<file path="src/rtl/multi_ported_wr_sched.sv">
// multi_ported_wr_sched
//   Write-port scheduler in front of the flop/LVT multi-ported memory.
//   NUM_REQ valid/ready requesters share NUM_W physical write ports through a
//   round-robin scan. Two grants to the same address are never issued in one
//   cycle, because the LVT result for that case is undefined. Granted writes
//   are registered and reach the memory one cycle after acceptance.
//
//   Optional: define MULTI_PORTED_WR_SCHED_INIT_EN to zero-fill the whole
//   array after every reset before any request is accepted.
//
// Ports
//   clk, rst   clock; asynchronous active-high reset
//   req_valid  [NUM_REQ]     per-requester write request
//   req_addr   [NUM_REQ*AW]  requester i at [i*AW +: AW]
//   req_data   [NUM_REQ*W]   requester i at [i*W +: W]
//   req_ready  [NUM_REQ]     grant; transfer completes on valid && ready
//   wen        [NUM_W]       registered memory write enables
//   waddr      [NUM_W*AW]    registered write addresses, port p at [p*AW +: AW]
//   wdata      [NUM_W*W]     registered write data, port p at [p*W +: W]
//   busy                     high while the init sweep runs

// One registered memory write port. Address/data only update on a write so
// idle ports hold their last values.
module multi_ported_wr_sched_port #(
    parameter int AW = 10,
    parameter int W  = 32
) (
    input  logic          clk,
    input  logic          rst,
    input  logic          nwen,
    input  logic [AW-1:0] naddr,
    input  logic [W-1:0]  ndata,
    output logic          wen,
    output logic [AW-1:0] waddr,
    output logic [W-1:0]  wdata
);
    always_ff @(posedge clk or posedge rst) begin
        if (rst) begin
            wen   <= 1'b0;
            waddr <= '0;
            wdata <= '0;
        end else begin
            wen <= nwen;
            if (nwen) begin
                waddr <= naddr;
                wdata <= ndata;
            end
        end
    end
endmodule

module multi_ported_wr_sched #(
    parameter int NUM_REQ = 4,
    parameter int NUM_W   = 3,
    parameter int N       = 1024,
    parameter int AW      = $clog2(N),
    parameter int W       = 32
) (
    input  logic                  clk,
    input  logic                  rst,
    input  logic [NUM_REQ-1:0]    req_valid,
    input  logic [NUM_REQ*AW-1:0] req_addr,
    input  logic [NUM_REQ*W-1:0]  req_data,
    output logic [NUM_REQ-1:0]    req_ready,
    output logic [NUM_W-1:0]      wen,
    output logic [NUM_W*AW-1:0]   waddr,
    output logic [NUM_W*W-1:0]    wdata,
    output logic                  busy
);
    localparam int PW = (NUM_REQ > 1) ? $clog2(NUM_REQ) : 1;

    logic [PW-1:0]              ptr, ptr_nxt;
    logic                       run;
    logic [NUM_REQ-1:0]         grant;
    logic [NUM_W-1:0]           nwen;
    logic [NUM_W-1:0][AW-1:0]   naddr;
    logic [NUM_W-1:0][W-1:0]    ndata;
    int                         ngnt, last, idx;
    logic                       conflict;

`ifdef MULTI_PORTED_WR_SCHED_INIT_EN
    typedef enum logic {INIT, RUN} state_t;
    localparam int CW = $clog2(N + NUM_W) + 1;

    state_t        state, state_nxt;
    logic [CW-1:0] cnt, cnt_nxt;

    always_ff @(posedge clk or posedge rst) begin
        if (rst) begin
            state <= INIT;
            cnt   <= '0;
        end else begin
            state <= state_nxt;
            cnt   <= cnt_nxt;
        end
    end

    always_comb begin
        state_nxt = state;
        cnt_nxt   = cnt;
        if (state == INIT) begin
            cnt_nxt = cnt + CW'(NUM_W);
            // last sweep cycle: this beat covers the top of the array
            if (int'(cnt) + NUM_W >= N) state_nxt = RUN;
        end
    end

    assign run  = (state == RUN);
    assign busy = ~run;
`else
    assign run  = 1'b1;
    assign busy = 1'b0;
`endif

    // Round-robin scan from ptr; the k-th grant lands on port k. A requester
    // whose address matches an earlier grant this cycle is skipped.
    always_comb begin
        grant    = '0;
        nwen     = '0;
        naddr    = '0;
        ndata    = '0;
        ngnt     = 0;
        last     = int'(ptr);
        idx      = 0;
        conflict = 1'b0;
`ifdef MULTI_PORTED_WR_SCHED_INIT_EN
        if (!run) begin
            for (int p = 0; p < NUM_W; p++) begin
                if (int'(cnt) + p < N) begin
                    nwen[p]  = 1'b1;
                    naddr[p] = AW'(int'(cnt) + p);
                end
            end
        end
`endif
        if (run) begin
            for (int j = 0; j < NUM_REQ; j++) begin
                idx = int'(ptr) + j;
                if (idx >= NUM_REQ) idx = idx - NUM_REQ;
                if (req_valid[idx] && ngnt < NUM_W) begin
                    conflict = 1'b0;
                    for (int k = 0; k < NUM_W; k++)
                        if (k < ngnt && naddr[k] == req_addr[idx*AW +: AW]) conflict = 1'b1;
                    if (!conflict) begin
                        grant[idx] = 1'b1;
                        for (int k = 0; k < NUM_W; k++) begin
                            if (k == ngnt) begin
                                nwen[k]  = 1'b1;
                                naddr[k] = req_addr[idx*AW +: AW];
                                ndata[k] = req_data[idx*W +: W];
                            end
                        end
                        ngnt = ngnt + 1;
                        last = idx;
                    end
                end
            end
        end
        ptr_nxt = (last + 1 >= NUM_REQ) ? '0 : PW'(last + 1);
    end

    assign req_ready = grant;

    always_ff @(posedge clk or posedge rst) begin
        if (rst)         ptr <= '0;
        else if (|grant) ptr <= ptr_nxt;
    end

    for (genvar p = 0; p < NUM_W; p++) begin : g_port
        multi_ported_wr_sched_port #(.AW(AW), .W(W)) u_port (
            .clk   (clk),
            .rst   (rst),
            .nwen  (nwen[p]),
            .naddr (naddr[p]),
            .ndata (ndata[p]),
            .wen   (wen[p]),
            .waddr (waddr[p*AW +: AW]),
            .wdata (wdata[p*W +: W])
        );
    end
endmodule

</file>
<file path="config.mk">
export PLATFORM = asap7
export DESIGN_NAME = multi_ported_wr_sched
export DESIGN_NICKNAME = d
export VERILOG_FILES = /design/src/rtl/multi_ported_wr_sched.sv
export SDC_FILE = /design/constraint.sdc
export NUM_CORES = 1
export LEC_CHECK = 0
export ABC_AREA = 1
export BUFFER_PORTS_ARGS = -buffer_cell BUFx2_ASAP7_75t_R
export CORE_MARGIN = 1.2
export CORE_UTILIZATION = 45
export CORNER = BC
export CTS_CLUSTER_SIZE = 16
export DETAILED_ROUTE_END_ITERATION = 12
export PLACE_DENSITY = 0.79
export SYNTH_ARGS = -nofsm -noshare
export SYNTH_HDL_FRONTEND = slang
export SYNTH_HIERARCHICAL = 1
export SYNTH_MINIMUM_KEEP_SIZE = 0
export SYNTH_SLANG_ARGS = --single-unit
</file>
<file path="constraint.sdc">
# times in ps, capacitances in fF
create_clock -name clk -period 970 [get_ports clk]
set_input_delay 194 -clock clk [delete_from_list [all_inputs] [get_ports clk]]
set_output_delay 194 -clock clk [all_outputs]
set_load 5 [all_outputs]
</file>
Yosys cells after proc, flatten, opt, wreduce, memory -nomap -nowiden
Index checks and enable logic that the tools add are counted.
W data, S select, Z words.
{"block": "op_classes", "n_addsub": 10, "n_mul": 4, "magnitude_cmp": 25, "eq_ne": 13, "shift": 8, "n_mux": 104, "bitwise": 3, "reduce_logical": 21}
{"cell": "$mux W32", "count": 25}
{"cell": "$mux W96", "count": 6}
{"cell": "$shiftx A128 B32 Y32", "count": 4}
{"cell": "$mux W30", "count": 6}
{"cell": "$shiftx A40 B32 Y10", "count": 4}
{"cell": "$ge A32 B1 Y1 const B", "count": 4}
{"cell": "$lt A32 B4 Y1 const B", "count": 4}
{"cell": "$mul A32 B4 Y31 const B", "count": 4}
{"cell": "$mux W10", "count": 10}
{"cell": "$add A32 B2 Y32 const B", "count": 3}
{"cell": "$eq A2 B32 Y1 const A", "count": 3}
{"cell": "$eq A3 B32 Y1 const A", "count": 3}
{"cell": "$logic_not A32 Y1", "count": 3}
{"cell": "$lt A1 B32 Y1 const A", "count": 3}
{"cell": "$lt A2 B32 Y1 const A", "count": 3}
{"cell": "$lt A3 B32 Y1 const A", "count": 3}
{"cell": "$lt A32 B3 Y1 const B", "count": 3}
{"cell": "$eq A10 B10 Y1", "count": 7}
{"cell": "$mux W1", "count": 35}
{"cell": "$ge A32 B4 Y1 const B", "count": 1}
{"cell": "$mux W4", "count": 7}
{"cell": "$mux W3", "count": 6}
{"cell": "$logic_and A1 B1 Y1", "count": 16}
{"cell": "$or A4 B4 Y4", "count": 3}
{"cell": "11 further kinds", "count": 22}
{"block": "totals", "reg_bits": 131, "input_bits": 174, "out_inout_bits": 134, "elab_cells": 198}

Logic depth before layout (Yosys ltp)
{"block": "depth", "word_depth": 33, "mapped_depth": 38, "depth_no_buf": 32}

Cells and area by module
The synthesis kept the hierarchy.
{"mod": "multi_ported_wr_sched", "n_inst": 1, "cells_per_inst": 1614, "area_per_inst_um2": 155.087}
{"mod": "multi_ported_wr_sched_port", "n_inst": 3, "cells_per_inst": 182, "area_per_inst_um2": 28.475}

Least setup slack after synthesis
Ideal clock, no wire load.
{"block": "synth_path", "path_type": "input -> output", "startpoint": "input port req_valid[0]", "endpoint": "output port req_ready[0]", "t_arrival_ps": 629.4, "required_ps": 776.0, "path_slack_ps": 146.6, "stages": 27, "n_path_buf": 2, "path_cell_list": "NAND2x1 > AOI21x1 > NOR2x2 > BUFx12f > NOR2x2 > XOR2x1 > NOR2x1 > NAND2x1 > NOR2x1 > AOI21x1 > NAND2x1 > XOR2x2 > NAND2x1 > INVx2 > NAND2x1 > OAI21x1 > NOR2x2 > BUFx6f > NAND2x2 > XNOR2x1 > NOR2x1 > NAND2x1 > INVx1 > AOI21x1 > NAND2x2 > NOR2x1 > AO221x1"}
{"block": "synth_between", "elab_chain_len": 28}
{"element": "start, declared", "line_no": "61", "source": "input logic [NUM_REQ-1:0] req_valid,"}
{"element": "$bmux W1 S2", "line_no": "140", "source": "if (req_valid[idx] && ngnt < NUM_W) begin"}
{"element": "$mux W1 (not written as such) (2 in a row)", "line_no": "140"}
{"element": "$mux W1 / $mux W10 (equally long branches)", "line_no": "140"}
{"element": "$lt A1 B32 Y1 / $eq A10 B10 Y1 (equally long branches)", "line_no": "143", "source": "if (k < ngnt && naddr[k] == req_addr[idx*AW +: AW]) conflict = 1'b1;"}
{"element": "$logic_and A1 B1 Y1", "line_no": "143"}
{"element": "$mux W1 (3 in a row)", "line_no": "143"}
{"element": "$mux W1", "line_no": "140"}
{"element": "$mux W32 / $mux W30 (equally long branches)", "line_no": "144", "source": "if (!conflict) begin"}
{"element": "[7 not listed]"}
{"element": "$mux W32 / $mux W30 (equally long branches)", "line_no": "144"}
{"element": "$mux W32 / $mux W30 (equally long branches)", "line_no": "140"}
{"element": "$lt A1 B32 Y1 / $eq A10 B10 Y1 (equally long branches)", "line_no": "143"}
{"element": "$logic_and A1 B1 Y1", "line_no": "143"}
{"element": "$mux W1 (3 in a row)", "line_no": "143"}
{"element": "$mux W1", "line_no": "140"}
{"element": "$mux W4", "line_no": "144"}
{"element": "$mux W4 (*)", "line_no": "140"}
{"element": "end, declared", "line_no": "64", "source": "output logic [NUM_REQ-1:0] req_ready,"}
Every way passes the cells marked *; elsewhere a longest branch is shown, timed or not. The select of a mux whose other input is x is not followed.

Worst setup path after layout
{"block": "layout_path", "startpoint": "register ptr[0]", "endpoint": "output port req_ready[0]"}
{"block": "layout_between", "elab_chain_len": 30}
{"element": "start, declared", "line_no": "72", "source": "logic [PW-1:0] ptr, ptr_nxt;"}
{"element": "start signal, assigned", "line_no": "166", "source": "else if (|grant) ptr <= ptr_nxt;"}
{"element": "branches (longest 29 deep; another with $mul A32 B4 Y31)"}
{"element": "$mux W4 (*)", "line_no": "140"}
Every way passes the cells marked *. The select of a mux whose other input is x is not followed.

==> flow_summary.ini <==
[timing]
max_slew.worst_pin.slew_ps = 245
fin_worst_skew_ps = 3.70
max_freq_ghz = 1.04
slew_viol_final = 0
rsz0062_at_grt = false
maxSlewHeadroom = 0.235
fin_crit_sh = 0.993
setup_viol = 0
period_minus_slack_ps = 963
hold_viol_final = 0

[clock_tree]
cts_tree = done
htree_levels = 4
clockRootBuffer = BUFx8
cts_made_buffers = 17
cts_max_path_buffers = 2
path_clk_slew_ps = 11
cts_sinks = 131
clk_latency_ps = 57
hold_buffers = 0

[routing]
drc_errors = 0
wl_m4_microns = 1140
wirelength_microns = 7020
route.vias.total = 20400
routedWlPerCell_microns = 2.63
m3_length_microns = 2970
wl_m2_microns = 2560
ant_nets = 0
drtIter0Drc = 451
dr.pass1.iters = 4
via_per_inst = 7.65

[yosys]
seq_area_frac_synth = 0.206
synth_area_sq_um = 241
ys.flop_type = DFFASRHQNx1
syn-instance-count = 2160
async_flop_share = 1.00
synth_cell_type_count = 41
ys_ff_latch = 131
syn_area_per_cell_sq_um = 0.111
yosys_warnings = 35

[setup_path]
arrival_ps = 769
end_kind = output port
critPathRequiredTime_ps = 776
critPathKind = flop to output port
max_stage_delay_ps = 48
r2r_setup_slack_ps = 109
crit_fanout = 102
slowest_stage = DFFASRHQNx1
crit_family = simple AND/OR/NAND/NOR gates
crit_buf_inv = 5
cp_common_cell = NAND2x1
cp-start-kind = flop

[layout]
syn_to_final_growth_pct = 11.6
finish.utilization = 0.507
nNetsFinal = 2664
regArea_sq_um = 49.7
diodes = 0
multiInputGateArea_sq_um = 161
fill_cells = 2816
layout_common_cells = NAND2x1, BUFx2, AO21x1, INVx1, AND2x2
mostFrequentLayoutCell = NAND2x1
drive_gt1_frac = 0.316

[global_routing]
grt_overflow = 0
grt_usage = 0.126
grt_max_degree = 110
grt_pass1_wl_microns = 10300
grt_pass1_vias = 17900

[die]
coreArea_sq_um = 529
initial_utilization = 0.454
row_count = 85
fp.dieArea_sq_um = 651
ios = 308
die_h_microns = 25.5
dieWidth_microns = 25.5

[flow_run]
drv_cap = 0

[placement]
dp_hpwl_microns = 5680
gp_congestion = 0.660
io_buffers = 306

[status]
status = complete, no violations

[min_path]
hp-class = flop to flop
[cells in the mapped netlist, types with 12 or more instances]
cell type / count / share of area
NAND2x1: 314 / 0.11
AO21x1: 303 / 0.11
INVx1: 295 / 0.054
AND2x2: 203 / 0.074
OAI21x1: 194 / 0.094
DFFASRHQNx1: 131 / 0.21
NOR2x1: 130 / 0.047
BUFx2: 102 / 0.031
AOI21x1: 71 / 0.034
OA21x2: 57 / 0.024
NAND2x2: 47 / 0.028
XOR2x2: 46 / 0.031
AO22x1: 27 / 0.015
BUFx6f: 23 / 0.014
OA22x2: 23 / 0.014
AND3x1: 22 / 0.0080
OAI22x1: 21 / 0.013
AO221x1: 19 / 0.012
NAND3x1: 17 / 0.011
BUFx3: 15 / 0.0055
BUFx12f: 14 / 0.015
AOI22x1: 12 / 0.0073
[per-stage QoR]
step                      cells  instance area [sq um]  hold WS [ps]  setup TNS [ps]  setup slack [ps]
after global placement     2632                    260          38.4           -14.1             -3.59
after detailed placement   2632                    260          38.6           -54.4             -14.4
after global routing       2673                    268          39.4               0              10.8
after floorplan            2287                    246          37.4               0               147
after CTS                  2665                    267          38.9               0              3.39
final                      2673                    268          38.8               0              7.00
[cell families (layout without fill, tap and decap cells)]
logic type	count (synthesis)	count (layout)	share of synthesized area
and+or+nand+nor	769	769	0.302
xor gates and xnor gates	59	59	0.0396
other	5	132	0.000909
buffers and inverters	457	673	0.122
AOI/OAI and AO/OA	739	739	0.329
DFF	131	131	0.206
[worst register-to-register path: cells and delay by family (launching register included)]
kind	cells	stage delay, ps
AOI/OAI and AO/OA	5	96
and+or+nand+nor	16	446
buffers and inverters	8	207
DFF	1	48
xor gates and xnor gates	2	50
[final cells by class]
cell class	count	area share
multi-input cells	1567	0.602
flip-flops and latches	131	0.185
clock inverters	12	0.00511
tie cells	132	0.0215
clock buffers	20	0.0218
repair buffers	340	0.0965
well taps	170	0.0185
inverters	301	0.0499
[per-layer routing]
layer,part of all wire,up-vias,global-route usage
M1,-,7501,-
M2,0.36,10900,0.314
M3,0.42,1738,0.219
M4,0.16,297,0.0506
M5,0.049,4,0.0392
M6,0.00028,0,0
M7,0,-,0
[sequential cells by signal (all words and copies together), names as in the netlist]
signal / count
g_port.u_port/wdata: 96
g_port.u_port/wen: 3
ptr: 2
g_port.u_port/waddr: 30
[path summary, 6_finish.rpt]
check	startpoint	to	depth (start not counted)
hold reg to reg	g_port[1].u_port/wdata[9]	g_port[1].u_port/wdata[9]	1
max in group asynchronous	rst	g_port[0].u_port/wdata[14]	3
hold / removal	g_port[1].u_port/wdata[9]	g_port[1].u_port/wdata[9]	1
min in group asynchronous	rst	ptr[1]	2
setup / recovery	ptr[0]	req_ready[0]	28
setup reg to reg	ptr[0]	g_port[2].u_port/waddr[7]	31
[repair_timing]
item / in CTS / in global routing
setup buffers: 1 / 8
gates resized for setup: 2 / 0
setup endpoints to repair: 4 / 4
cloned: 0 / 0
pin swaps: 0 / 1
Power is left out: the tool's default activity adds up to more than one toggle a clock period on the data nets, which glitch-free logic cannot reach.
